===== src/rtl/debounce_ctrl_pkg.sv =====
// Shared definitions for the push-button debouncer: FSM state encoding and
// the counter-width helper used to size the tick and stability counters.
package debounce_ctrl_pkg;

    typedef enum logic [1:0] {
        IDLE_LOW   = 2'b00,
        CHECK_HIGH = 2'b01,
        IDLE_HIGH  = 2'b10,
        CHECK_LOW  = 2'b11
    } state_e;

    // A counter for values 0..value-1 never narrower than one bit.
    function automatic int clog2_min1(input int value);
        if (value <= 1) begin
            return 1;
        end else begin
            return $clog2(value);
        end
    endfunction

endpackage


===== src/rtl/debounce_ctrl_sync_2ff.sv =====
// Two-flop synchronizer bringing the asynchronous button level into the
// clk domain; both flops clear on the active-low asynchronous reset.
module sync_2ff (
    input  logic clk,
    input  logic rst_n,
    input  logic d_i,
    output logic q_o
);

    logic ff1_q;
    logic ff2_q;

    // Metastability-hardening shift chain.
    always_ff @(posedge clk or negedge rst_n) begin
        if (!rst_n) begin
            ff1_q <= 1'b0;
            ff2_q <= 1'b0;
        end else begin
            ff1_q <= d_i;
            ff2_q <= ff1_q;
        end
    end

    assign q_o = ff2_q;

endmodule


===== src/rtl/debounce_ctrl.sv =====
// Push-button debouncer: a new level is accepted only after the synchronized
// input holds it for TICK_DIV*STABLE_TICKS consecutive cycles.
module debounce_ctrl
    import debounce_ctrl_pkg::*;
#(
    parameter int TICK_DIV     = 250000,
    parameter int STABLE_TICKS = 4
) (
    input  logic clk,
    input  logic reset,
    input  logic btn_in,
    output logic db_level,
    output logic rise_pulse,
    output logic fall_pulse,
    output logic busy
);

    localparam int TW = clog2_min1(TICK_DIV);
    localparam int SW = clog2_min1(STABLE_TICKS);
    localparam logic [TW-1:0] TICK_LAST   = TW'(TICK_DIV - 1);
    localparam logic [SW-1:0] STABLE_LAST = SW'(STABLE_TICKS - 1);

    logic          sync_s;
    state_e        state_q;
    logic [TW-1:0] tick_q;
    logic [SW-1:0] stable_q;
    logic          db_level_q;
    logic          rise_q;
    logic          fall_q;
    logic          busy_q;

    sync_2ff u_sync (
        .clk   (clk),
        .rst_n (reset),
        .d_i   (btn_in),
        .q_o   (sync_s)
    );

    // Acceptance FSM with tick divider; all outputs registered alongside state.
    always_ff @(posedge clk or negedge reset) begin
        if (!reset) begin
            state_q    <= IDLE_LOW;
            tick_q     <= '0;
            stable_q   <= '0;
            db_level_q <= 1'b0;
            rise_q     <= 1'b0;
            fall_q     <= 1'b0;
            busy_q     <= 1'b0;
        end else begin
            rise_q <= 1'b0;
            fall_q <= 1'b0;
            case (state_q)
                IDLE_LOW, IDLE_HIGH: begin
                    tick_q   <= '0;
                    stable_q <= '0;
                    if (sync_s != db_level_q) begin
                        state_q <= (state_q == IDLE_LOW) ? CHECK_HIGH : CHECK_LOW;
                        busy_q  <= 1'b1;
                    end else begin
                        state_q <= state_q;
                        busy_q  <= 1'b0;
                    end
                end
                CHECK_HIGH, CHECK_LOW: begin
                    // Any sample matching the current level aborts with no credit kept.
                    if (sync_s == db_level_q) begin
                        state_q  <= (state_q == CHECK_HIGH) ? IDLE_LOW : IDLE_HIGH;
                        tick_q   <= '0;
                        stable_q <= '0;
                        busy_q   <= 1'b0;
                    end else if (tick_q == TICK_LAST) begin
                        tick_q <= '0;
                        if (stable_q == STABLE_LAST) begin
                            stable_q   <= '0;
                            busy_q     <= 1'b0;
                            db_level_q <= sync_s;
                            rise_q     <= sync_s;
                            fall_q     <= ~sync_s;
                            state_q    <= (state_q == CHECK_HIGH) ? IDLE_HIGH : IDLE_LOW;
                        end else begin
                            stable_q <= stable_q + SW'(1);
                        end
                    end else begin
                        tick_q <= tick_q + TW'(1);
                    end
                end
                default: begin
                    state_q    <= IDLE_LOW;
                    tick_q     <= '0;
                    stable_q   <= '0;
                    db_level_q <= 1'b0;
                    busy_q     <= 1'b0;
                end
            endcase
        end
    end

    assign db_level   = db_level_q;
    assign rise_pulse = rise_q;
    assign fall_pulse = fall_q;
    assign busy       = busy_q;

endmodule

===== config.mk =====
export PLATFORM = ihp-sg13g2
export DESIGN_NAME = debounce_ctrl
export DESIGN_NICKNAME = d
export VERILOG_FILES = /design/src/rtl/debounce_ctrl_pkg.sv /design/src/rtl/debounce_ctrl_sync_2ff.sv /design/src/rtl/debounce_ctrl.sv
export SDC_FILE = /design/constraint.sdc
export NUM_CORES = 1
export LEC_CHECK = 0
export BUFFER_PORTS_ARGS = -buffer_cell sg13g2_buf_2
export CAP_MARGIN = 20
export CORE_AREA = 18 18 92 95
export CTS_BUF_LIST = sg13g2_buf_8
export CTS_CLUSTER_SIZE = 7
export DETAILED_ROUTE_END_ITERATION = 10
export DIE_AREA = 0 0 110 113
export GPL_TIMING_DRIVEN = 0
export PLACE_DENSITY_LB_ADDON = 0.05
export SYNTH_ARGS = -nofsm -noshare
export SYNTH_HDL_FRONTEND = slang
export SYNTH_SLANG_ARGS = --single-unit

===== constraint.sdc =====
create_clock -name clk -period 2.3 [get_ports clk]
set_input_delay 0.46 -clock clk [delete_from_list [all_inputs] [get_ports clk]]
set_output_delay 0.46 -clock clk [all_outputs]
set_load 0.03 [all_outputs]

Yosys cells after proc, flatten, opt, wreduce, memory -nomap -nowiden
Index checks and enable logic that the tools add are counted.
- multiplexer cells: 28
- add/sub/neg operators: 2
- eq/ne operators: 10
- bitwise logic cells: 2
- reductions and logical operators: 6
- operators with widths (cell ; number):
    $mux 18 ; 2
    $pmux 18 s2 ; 1
    $mux 2 ; 10
    $add 18x1->18 const B ; 1
    $eq 18x18->1 const B ; 1
    $mux 1 ; 12
    $pmux 2 s2 ; 2
    $eq 2x2->1 const B ; 3
    $ne 3x3->1 const B ; 2
    $reduce_and 4->1 ; 1
    $reduce_or 2->1 ; 2
    $reduce_and 3->1 ; 1
    $add 2x1->2 const B ; 1
    $eq 2x1->1 const B ; 1
    $logic_not 2->1 ; 1
    $ne 2x2->1 const B ; 1
    $not 1->1 ; 2
    $pmux 1 s2 ; 1
    $reduce_and 2->1 ; 1
    $eq 1x1->1 ; 1
    $ne 1x1->1 ; 1
- input bits: 3
- output and inout port bits: 4
- flip-flop bits (word level): 28
- word-level logic and storage cells: 57

Logic depth before layout (Yosys ltp)
Gate-level depths: netlist of the first run.
- depth in word-level cells: 6
- mapped depth: 5
- gate-level depth less buffers: 4

Hierarchy
From an unflattened synthesis of the first run, not the netlist that was laid out.
- cell total of the unflattened synthesis: 134
- area total of the unflattened synthesis: 2445.8 um^2
- modules (own cells, without submodules) (module ; area each (um^2) ; cells an instance ; instances ; seq. area each (um^2)):
    debounce_ctrl ; 2347.8 ; 132 ; 1 ; 1224.7
    sync_2ff ; 98.0 ; 2 ; 1 ; 98.0

Worst setup path before layout of the first run
Ideal clock, no wire load.
- kind: register -> register
- from: reg tick_q[4]
- to: reg db_level_q (netlist: db_level)
- data arrival time: 0.996 ns
- slack: 1.181 ns
- library setup time: 0.123 ns
- period minus slack after synthesis: 1.119 ns
- data required time: 2.177 ns
- cell stages (with the launch flop): 5
- path buffers: 0
- cells stage by stage: dfrbpq_1 > nor4_2 > nand4_1 > nor3_2 > mux2_1
- longest elaborated chain between the ends: 2
- ends and longest elaborated chain (what ; RTL line ; source):
    start: declaration ; debounce_ctrl.sv:25 ; logic [TW-1:0] tick_q;
    start signal: assignment ; debounce_ctrl.sv:84 ; tick_q <= tick_q + TW'(1);
    $eq 18x18->1 ; debounce_ctrl.sv:71 ; end else if (tick_q == TICK_LAST) begin
    $reduce_and 4->1 (no line) ; -- ;
    end signal: assignment ; debounce_ctrl.sv:76 ; db_level_q <= sync_s;
    end: declaration ; debounce_ctrl.sv:27 ; logic db_level_q;
Every way passes these cells.
A chain may end at the register's enable or synchronous reset.

Final worst setup path of the first run
- from: reg tick_q[4]
- to: reg tick_q[4]
- longest elaborated chain between the ends: 4
- elaborated cells between the ends (all ways): 5
- classes of those cells: add/sub: 1; eq/ne: 1; mux: 3
- ends and longest elaborated chain (what ; RTL line ; source):
    $add 18x1->18 or $eq 18x18->1 (tied branches) ; debounce_ctrl.sv:84, debounce_ctrl.sv:71 ;
    $mux 18 * ; debounce_ctrl.sv:71 ;
    $mux 18 * ; debounce_ctrl.sv:66 ; if (sync_s == db_level_q) begin
    $pmux 18 s2 * ; debounce_ctrl.sv:52 ; case (state_q)
Every way passes the cells marked *; elsewhere a longest branch is shown, timed or not.

==> flow_summary.json, run 1 <==
{
  "grt_pass1_wl_um": 6020,
  "synth_nets": 136,
  "period_needed_ps": 1410,
  "die_y_um": 113,
  "via_per_inst": 6.47,
  "grt_max_degree": 9,
  "root_buffer": "buf_8",
  "dpl_cell_area_mm2": 0.00249,
  "fp.coreArea_mm2": 0.00555,
  "rrSetupSlack_ps": 890,
  "critPathMaxFanout": 7,
  "tightest_slew_ps": 379,
  "cts_resized": 0,
  "htree_levels": 2,
  "postCtsSetupBuffers": 0,
  "wl_per_cell_um": 22.7,
  "fin_ws_ps": 888,
  "die_w_um": 110,
  "drc": 0,
  "nets": 156,
  "yosys_warnings": 1,
  "drive_gt1_share_pct": 10.5,
  "report.final.slew_viol_count": 0,
  "reg2reg_to": "tick_q[4]",
  "start_kind": "register",
  "ys.flop_type": "dfrbpq_1",
  "cp.arrival_ps": 1430,
  "status": "completed",
  "synth_area_mm2": 0.00238,
  "synth_cells": 133,
  "clock_sinks": 27,
  "io_buffers": 6,
  "n_fill_cell": 336,
  "r2r_cells": 4,
  "cts_inserted_buffers": 5,
  "ys_seq_area_share_pct": 55.5,
  "drt_iter0_markers": 47,
  "firstDrtPassIters": 4,
  "dieArea_mm2": 0.0124,
  "hold_ws_ps": 195,
  "taps": 0,
  "ys_seq_elements": 27,
  "cts_hold_buf": 0,
  "drt_wl_total_um": 3450,
  "hold_start": "u_sync.ff1_q",
  "dr_total_vias": 983,
  "grt_util_metal4_pct": 0,
  "grt_overflow": 0,
  "grt_use_total_pct": 4.49,
  "max-cap-violations": 0,
  "area_growth_pct": 9.59,
  "min_to": "u_sync.q_o",
  "gr-usage-metal2_pct": 11.3,
  "clk_pin_slew_ps": 30,
  "antenna_found_initial": 0,
  "ant_nets": 0,
  "avgSynthCellArea_um2": 17.9,
  "rsz0062_at_grt": "false",
  "diodes": 0,
  "finalCritPeriodShare_pct": 61.4,
  "final_cell_mix": "27 x dfrbpq_1, 21 x nor2_1, 11 x nor3_1",
  "slew_headroom_pct": 84.9,
  "clk_latency_ps": 150,
  "synth_cell_types": 26,
  "vdd_drop_max_mv": 2.25,
  "power_density_mw_per_mm2": 358,
  "gp_congestion": 0.459,
  "finalSetupViolCount": 0,
  "fin_skew_ps": 1.78,
  "crit_start": "tick_q[4]",
  "timing.setup.critical_path_class": "register to register",
  "fin_util_pct": 47.1,
  "io_pins": 7,
  "dp_slack_ps": 888,
  "leakage_nw": 192,
  "crit_required_ps": 2320,
  "hpwl_um": 2540,
  "use_metal3_pct": 7.28,
  "start_util_pct": 42.9,
  "hold_path_class": "register to register",
  "fin_setup_tns_ps": 0,
  "endpoint_kind": "register",
  "timing.fmax_ghz": 0.708,
  "r2r_start": "tick_q[4]",
  "cts_tree": "built",
  "layout_commonest_cell": "dfrbpq_1",
  "drv_fanout": 0,
  "hold_depth": 0,
  "grt-busiest-layer": "Metal2",
  "grt_pass1_vias": 1046,
  "clockBufferDepth": 2,
  "final_area_mm2": 0.00261,
  "rows": 20,
  "hold_viol": 0
}
-- synth_stat cells, drive strengths merged (2+ instances only) --
| cell | number | area, um^2 |
|---|---|---|
| nand3 | 5 | 45.4 |
| nor3 | 12 | 116 |
| nand4 | 6 | 65.3 |
| or4 | 3 | 45.4 |
| xnor2 | 10 | 145 |
| nor4 | 4 | 65.3 |
| xor2 | 4 | 58.1 |
| nor2b | 2 | 18.1 |
| nand2 | 5 | 36.3 |
| inv | 7 | 38.1 |
| dfrbpq | 27 | 1320 |
| and4 | 2 | 29.0 |
| nor2 | 21 | 152 |
| o21ai | 7 | 63.5 |
| a21oi | 7 | 63.5 |
| nand3b | 2 | 25.4 |
| buf | 3 | 21.8 |
| or3 | 2 | 27.2 |
-- through the flow --
stage                     instances  power, mW
after floorplan                 133      0.654
after global placement          139      0.664
after detailed placement        146      0.667
after CTS                       152      0.944
after global routing            152      0.962
final                           152      0.936
-- state kept, by name, summed over array words and instances, names as in the netlist --
name          count
busy              1
u_sync.q_o        1
rise_pulse        1
tick_q           18
db_level          1
state_q           1
stable_q          2
u_sync.ff1_q      1
fall_pulse        1
-- kinds of logic after synthesis --
| family | after synthesis | share of synthesized area [%] |
|---|---|---|
| mux | 1 | 0.761 |
| flops | 27 | 55.5 |
| compound gates | 14 | 5.33 |
| buf+inv | 10 | 2.51 |
| xor+xnor | 14 | 8.52 |
| simple gates | 67 | 27.4 |
-- routing by layer --
layer	vias to the layer above	wire, um
Metal1	523	-
Metal2	452	1750
Metal3	8	1650
Metal4	0	60
Metal5	-	0
-- worst max path at each step --
stage / end / slack, ps / depth (start not counted)
finish: tick_q[4] / 890 / 4
global route: tick_q[4] / 720 / 4
CTS: tick_q[4] / 880 / 4
detailed placement: tick_q[4] / 890 / 4
global placement: tick_q[12] / 890 / 4
floorplan: db_level / 1180 / 4
-- power breakdown --
| group | switching, mW | total (mW) | internal, mW |
|---|---|---|---|
| sequential | 0.00280 | 0.641 | 0.639 |
| combinational | 0.0134 | 0.0188 | 0.00543 |
| clock | 0.113 | 0.275 | 0.162 |
-- worst max-delay path: stages, from the launching register on --
cell and delay, ps:
dfrbpq_1 230, nor4_2 190, nand4_1 370, o21ai_1 390
nor2_1 100
-- area by class of cell --
type	instances	area [um^2]	area share [%]
sequential	27	1320	50.6
multi-input combinational	96	1000	38.3
clock buffer	5	118	4.51
timing repair buffer	13	105	4.03
inverter	7	38.1	1.46
buffer	3	21.8	0.833
clock inverter	1	5.44	0.208
Note: power is estimated with default switching activity, not from simulation.
==> run 2: changes to the inputs <==
==> constraint.sdc (replaced) <==
create_clock -name clk -period 1.3 [get_ports clk]
set_input_delay 0.26 -clock clk [delete_from_list [all_inputs] [get_ports clk]]
set_output_delay 0.26 -clock clk [all_outputs]
set_load 0.03 [all_outputs]
==> run 2 against run 1 <==
Compared with the run above:
- clock skew hardly changed
- core utilization is 1.2 points higher
- wire length is 2.4% higher
- highest routed layer unchanged
- largest power group unchanged
- first-iteration DRC count is 23% lower
- clock power is 77% higher
==> flow_summary.json, run 2 (synthesis gave the netlist of run 1 again) <==
{
  "status": "completed",
  "path_delay_family": "simple AND/OR/NAND/NOR gates",
  "drc": 0,
  "dr_total_vias": 1008,
  "layout_commonest_cell": "dfrbpq_1",
  "crit_required_ps": 1320,
  "die_y_um": 113,
  "taps": 0,
  "pwr-share-seq_pct": 68.6,
  "fp.coreArea_mm2": 0.00555,
  "timing.fmax_ghz": 0.832,
  "critPathMaxFanout": 7,
  "p_switching_mw": 0.228,
  "cp.arrival_ps": 1220,
  "cts_hold_buf": 0,
  "report.final.slew_viol_count": 0,
  "fin_cells": 157,
  "fin_skew_ps": 1.42,
  "leakage_nw": 189,
  "grt_pass1_vias": 1064,
  "start_kind": "register",
  "largest_reg_flops": 18,
  "power_density_mw_per_mm2": 617,
  "gp_congestion": 0.459,
  "critPathBufInv": 2,
  "max-cap-violations": 0,
  "reg.largest.list": "tick_q: 18 flops, stable_q: 2 flops",
  "io_buffers": 6,
  "grt_max_degree": 9,
  "wl_metal2_um": 1820,
  "dpl_cell_area_mm2": 0.00249,
  "swShare_pct": 13.8,
  "finalSetupViolCount": 0,
  "area_growth_pct": 12.5,
  "n_fill_cell": 333,
  "slew_headroom_pct": 89.9,
  "grt_pass1_wl_um": 6080,
  "fin_util_pct": 48.3,
  "max_stage_delay_ps": 250,
  "via_per_inst": 6.42,
  "crit_path_cell_trace": "nand4_1, buf_2, or2_1, buf_1, or4_2, a21oi_1",
  "hold_path_class": "register to register",
  "finalCritPeriodShare_pct": 92.4,
  "dieArea_mm2": 0.0124,
  "ant_nets": 0,
  "io_pins": 7,
  "clk_pin_slew_ps": 30,
  "p_int_mw": 1.43,
  "cts_inserted_buffers": 5,
  "final_cell_mix": "25 x dfrbpq_1, 21 x nor2_1, 11 x nor3_1",
  "start_util_pct": 42.9,
  "die_w_um": 110,
  "drv_fanout": 0,
  "drive_gt1_share_pct": 14.6,
  "cts_tree": "built",
  "period_needed_ps": 1200,
  "nets": 161,
  "clk_latency_ps": 150,
  "clkPwrFrac_pct": 29.3,
  "clockBufferDepth": 2,
  "clock_sinks": 27,
  "hpwl_um": 2540,
  "grt_overflow": 0,
  "wl_metal3_um": 1640,
  "rsz0062_at_grt": "false",
  "antenna_found_initial": 0,
  "wl_per_cell_um": 22.5,
  "endpoint_kind": "register",
  "htree_levels": 2,
  "cp_slowest_cell": "or4_2",
  "route.top_layer_used": "Metal4",
  "firstDrtPassIters": 4,
  "hold_viol": 0,
  "dp_slack_ps": -112,
  "grt_use_total_pct": 4.53,
  "routed-wl-metal4_um": 73,
  "root_buffer": "buf_8",
  "placed_cells": 146,
  "tightest_slew_ps": 253,
  "diodes": 0,
  "vdd_drop_max_mv": 3.97,
  "drt_wl_total_um": 3540,
  "rows": 20,
  "final_area_mm2": 0.00268,
  "fin_ws_ps": 98.2,
  "drt_iter0_markers": 36,
  "timing.setup.critical_path_class": "register to register",
  "comb_power_share_pct": 2.1,
  "top_register": "tick_q"
}
[run 2: cell types whose count changed in the layout (fill, tap and decap cells not counted), sizes merged]
| cell | before | now |
|---|---|---|
| buf | 21 | 26 |
[run 2: final cells by class]
type,instances,area [um^2],area share (%)
inverters,7,38.1,1.42
clock inverters,1,5.44,0.203
multi-input cells,96,1000,37.3
flip-flops and latches,27,1330,49.5
repair buffers,18,171,6.36
clock buffers,5,118,4.40
plain buffers,3,21.8,0.812
[run 2: routing by layer]
metal   GRT usage (%)  vias to the layer above
Metal2           11.4                      454
Metal3           7.34                       18
Metal1              -                      536
Metal5              0                        -
Metal4              0                        0
[run 2: final timing paths]
| check | start | endpoint | slack, ps | cells after the start |
|---|---|---|---|---|
| setup / recovery | tick_q[16] | stable_q[1] | 100 | 6 |
| hold / removal | u_sync.ff1_q | u_sync.q_o | 190 | 0 |
| setup reg to reg | tick_q[16] | stable_q[1] | 100 | 6 |
| hold reg to reg | u_sync.ff1_q | u_sync.q_o | 190 | 0 |
| max in group asynchronous | reset | busy | 590 | 3 |
| min in group asynchronous | reset | tick_q[9] | 570 | 3 |
[run 2: through the flow]
stage | setup TNS, ps | total power, mW | hold WS, ps
after global placement | -534 | 1.17 | 185
after CTS | 0 | 1.67 | 194
after floorplan | 0 | 1.16 | 184
after global routing | 0 | 1.70 | 185
after detailed placement | -725 | 1.18 | 185
final | 0 | 1.66 | 194
[run 2: power by group through the flow]
stage	combinational, mW	clock [mW]	sequential, mW
floorplan	0.0104	0	1.15
detailed placement	0.0344	0	1.15
finish	0.0344	0.486	1.14
CTS	0.0354	0.501	1.13
global placement	0.0291	0	1.14
global route	0.0387	0.530	1.14
[run 2: repair_timing]
action / in CTS / in global routing
pin swaps: 3 / 3
setup endpoints to repair: 11 / 7
setup buffers: 4 / 1
resized for setup: 0 / 3
==> run 3: changes to the inputs <==
--- a/config.mk
+++ b/config.mk
@@ -14,6 +14,7 @@
 export DIE_AREA = 0 0 110 113
 export GPL_TIMING_DRIVEN = 0
 export PLACE_DENSITY_LB_ADDON = 0.05
+export REMOVE_ABC_BUFFERS = 1
 export SYNTH_ARGS = -nofsm -noshare
 export SYNTH_HDL_FRONTEND = slang
 export SYNTH_SLANG_ARGS = --single-unit
==> run 3 against run 2 <==
Compared with the run above:
- setup slack about the same
- global-route usage about the same
- power down 0.52%
- die area unchanged
- clock-buffer cell count unchanged
- final cell count up 0.64%
- critical path depth down 1
- clock power down 2%
- combinational power down 2%
- wire length down 1.9%
- critical path type unchanged
- largest power group unchanged
==> flow_summary.json, run 3 (synthesis gave the netlist of run 1 again) <==
{
  "crit_required_ps": 1320,
  "endpoint_kind": "register",
  "clkPwrFrac_pct": 29.0,
  "clk_pin_slew_ps": 30,
  "timing.fmax_ghz": 0.832,
  "drive_gt1_share_pct": 12.7,
  "hold_depth": 0,
  "cts_tree": "built",
  "hold_start": "u_sync.ff1_q",
  "hold_ws_ps": 192,
  "firstDrtPassIters": 4,
  "wl_metal3_um": 1500,
  "drt_wl_total_um": 3470,
  "wl_metal2_um": 1910,
  "cp.arrival_ps": 1220,
  "p_switching_mw": 0.220,
  "io_buffers": 6,
  "diodes": 0,
  "start_kind": "register",
  "rrSetupSlack_ps": 100,
  "swShare_pct": 13.4,
  "clock_sinks": 27,
  "slew_headroom_pct": 90.2,
  "finalCritPeriodShare_pct": 92.5,
  "min_to": "u_sync.q_o",
  "dr_total_vias": 992,
  "die_w_um": 110,
  "antenna_found_initial": 0,
  "comb_power_share_pct": 2.0,
  "fp.coreArea_mm2": 0.00555,
  "grt_max_degree": 9,
  "r2r_start": "tick_q[0]",
  "area_growth_pct": 11.9,
  "final_cell_mix": "27 x dfrbpq_1, 21 x nor2_1, 12 x buf_1",
  "htree_levels": 2,
  "root_buffer": "buf_8",
  "fin_cells": 158,
  "io_pins": 7,
  "cts_inserted_buffers": 5,
  "hold_viol": 0,
  "clk_latency_ps": 140,
  "nets": 162,
  "critPathBufInv": 1,
  "wl_per_cell_um": 22.0,
  "grt_pass1_vias": 1049,
  "drt_iter0_markers": 69,
  "drv_fanout": 0,
  "drc": 0,
  "status": "completed",
  "rsz0062_at_grt": "false",
  "hold_path_class": "register to register",
  "path_delay_family": "simple AND/OR/NAND/NOR gates",
  "r2r_cells": 5,
  "top_register": "tick_q",
  "pwr-share-seq_pct": 68.9,
  "timing.setup.critical_path_class": "register to register",
  "leakage_nw": 190,
  "critPathMaxFanout": 7,
  "start_util_pct": 42.9,
  "reg.largest.list": "tick_q: 18 flops, stable_q: 2 flops",
  "largest_reg_flops": 18,
  "crit_path_cell_trace": "nand4_1, buf_1, or2_1, or4_2, a21oi_1",
  "layout_commonest_cell": "dfrbpq_1",
  "grt_pass1_wl_um": 6070,
  "die_y_um": 113,
  "max-cap-violations": 0,
  "taps": 0,
  "vdd_drop_max_mv": 3.08,
  "period_needed_ps": 1200,
  "route.top_layer_used": "Metal4",
  "grt_use_total_pct": 4.50,
  "max_stage_delay_ps": 250,
  "grt_overflow": 0,
  "p_int_mw": 1.43,
  "routed-wl-metal4_um": 62,
  "power_density_mw_per_mm2": 617,
  "fin_skew_ps": 2.40,
  "rows": 20,
  "finalSetupViolCount": 0,
  "reg2reg_to": "stable_q[1]",
  "cp_slowest_cell": "or4_2",
  "clockBufferDepth": 2,
  "via_per_inst": 6.28,
  "dieArea_mm2": 0.0124,
  "tightest_slew_ps": 247,
  "hpwl_um": 2530,
  "gp_congestion": 0.457,
  "cts_hold_buf": 0,
  "placed_cells": 144,
  "report.final.slew_viol_count": 0,
  "ant_nets": 0
}
==> run 3: changes by cell type in the layout (fill, tap and decap cells not counted) <==
cell	previous run	this run
dfrbpq_1	25	27
buf_8	6	5
dfrbpq_2	2	0
buf_1	10	12
==> run 3: repair_timing <==
action | 4_1_cts | 5_1_grt
setup endpoints to repair | 12 | 5
setup buffers | 6 | 2
endpoints found under the hold margin | 0 | 0
resized for setup | 0 | 1
pin swaps | 4 | 2
==> run 3: routing by layer <==
metal   global-route usage, %  up-vias
Metal4                      0        0
Metal5                      0        -
Metal3                   6.73       17
Metal2                   12.1      438
Metal1                      -      537
==> run 3: how the worst max path moves through the flow <==
stage | startpoint | to | slack [ps] | cells past startpoint
after floorplan | tick_q[0] | db_level | 30 | 4
after global placement | tick_q[0] | tick_q[4] | -280 | 4
after detailed placement | tick_q[4] | tick_q[4] | -120 | 4
after CTS | tick_q[1] | tick_q[16] | 90 | 6
after global routing | tick_q[0] | stable_q[1] | 2 | 5
final | tick_q[0] | stable_q[1] | 100 | 5
==> run 3: final cells by class <==
type                    instances  area [um^2]
fillers                       330         2880
flip-flops and latches         27         1320
multi-input cells              96         1000
clock inverters                 1         5.44
clock buffers                   5          118
inverters                       7         38.1
repair buffers                 22          183
==> run 3: power groups by stage <==
stage | Combinational (mW) | Sequential, mW | Clock, mW
2_1_floorplan | 0.00983 | 1.15 | 0
3_3_place_gp | 0.0290 | 1.14 | 0
3_5_place_dp | 0.0343 | 1.15 | 0
4_1_cts | 0.0353 | 1.13 | 0.492
5_1_grt | 0.0385 | 1.13 | 0.519
6_report | 0.0338 | 1.13 | 0.478
==> run 3: metrics by stage <==
stage	setup slack [ps]	setup TNS, ps	power, mW	utilization [%]	instance area (um^2)
after CTS	86.0	0	1.66	47.8	2650
after floorplan	25.7	0	1.16	-	2360
after detailed placement	-120	-790	1.18	44.6	2470
final	97.9	0	1.65	48.1	2670
after global routing	2.47	0	1.69	48.1	2670
after global placement	-278	-2780	1.17	43.5	2420
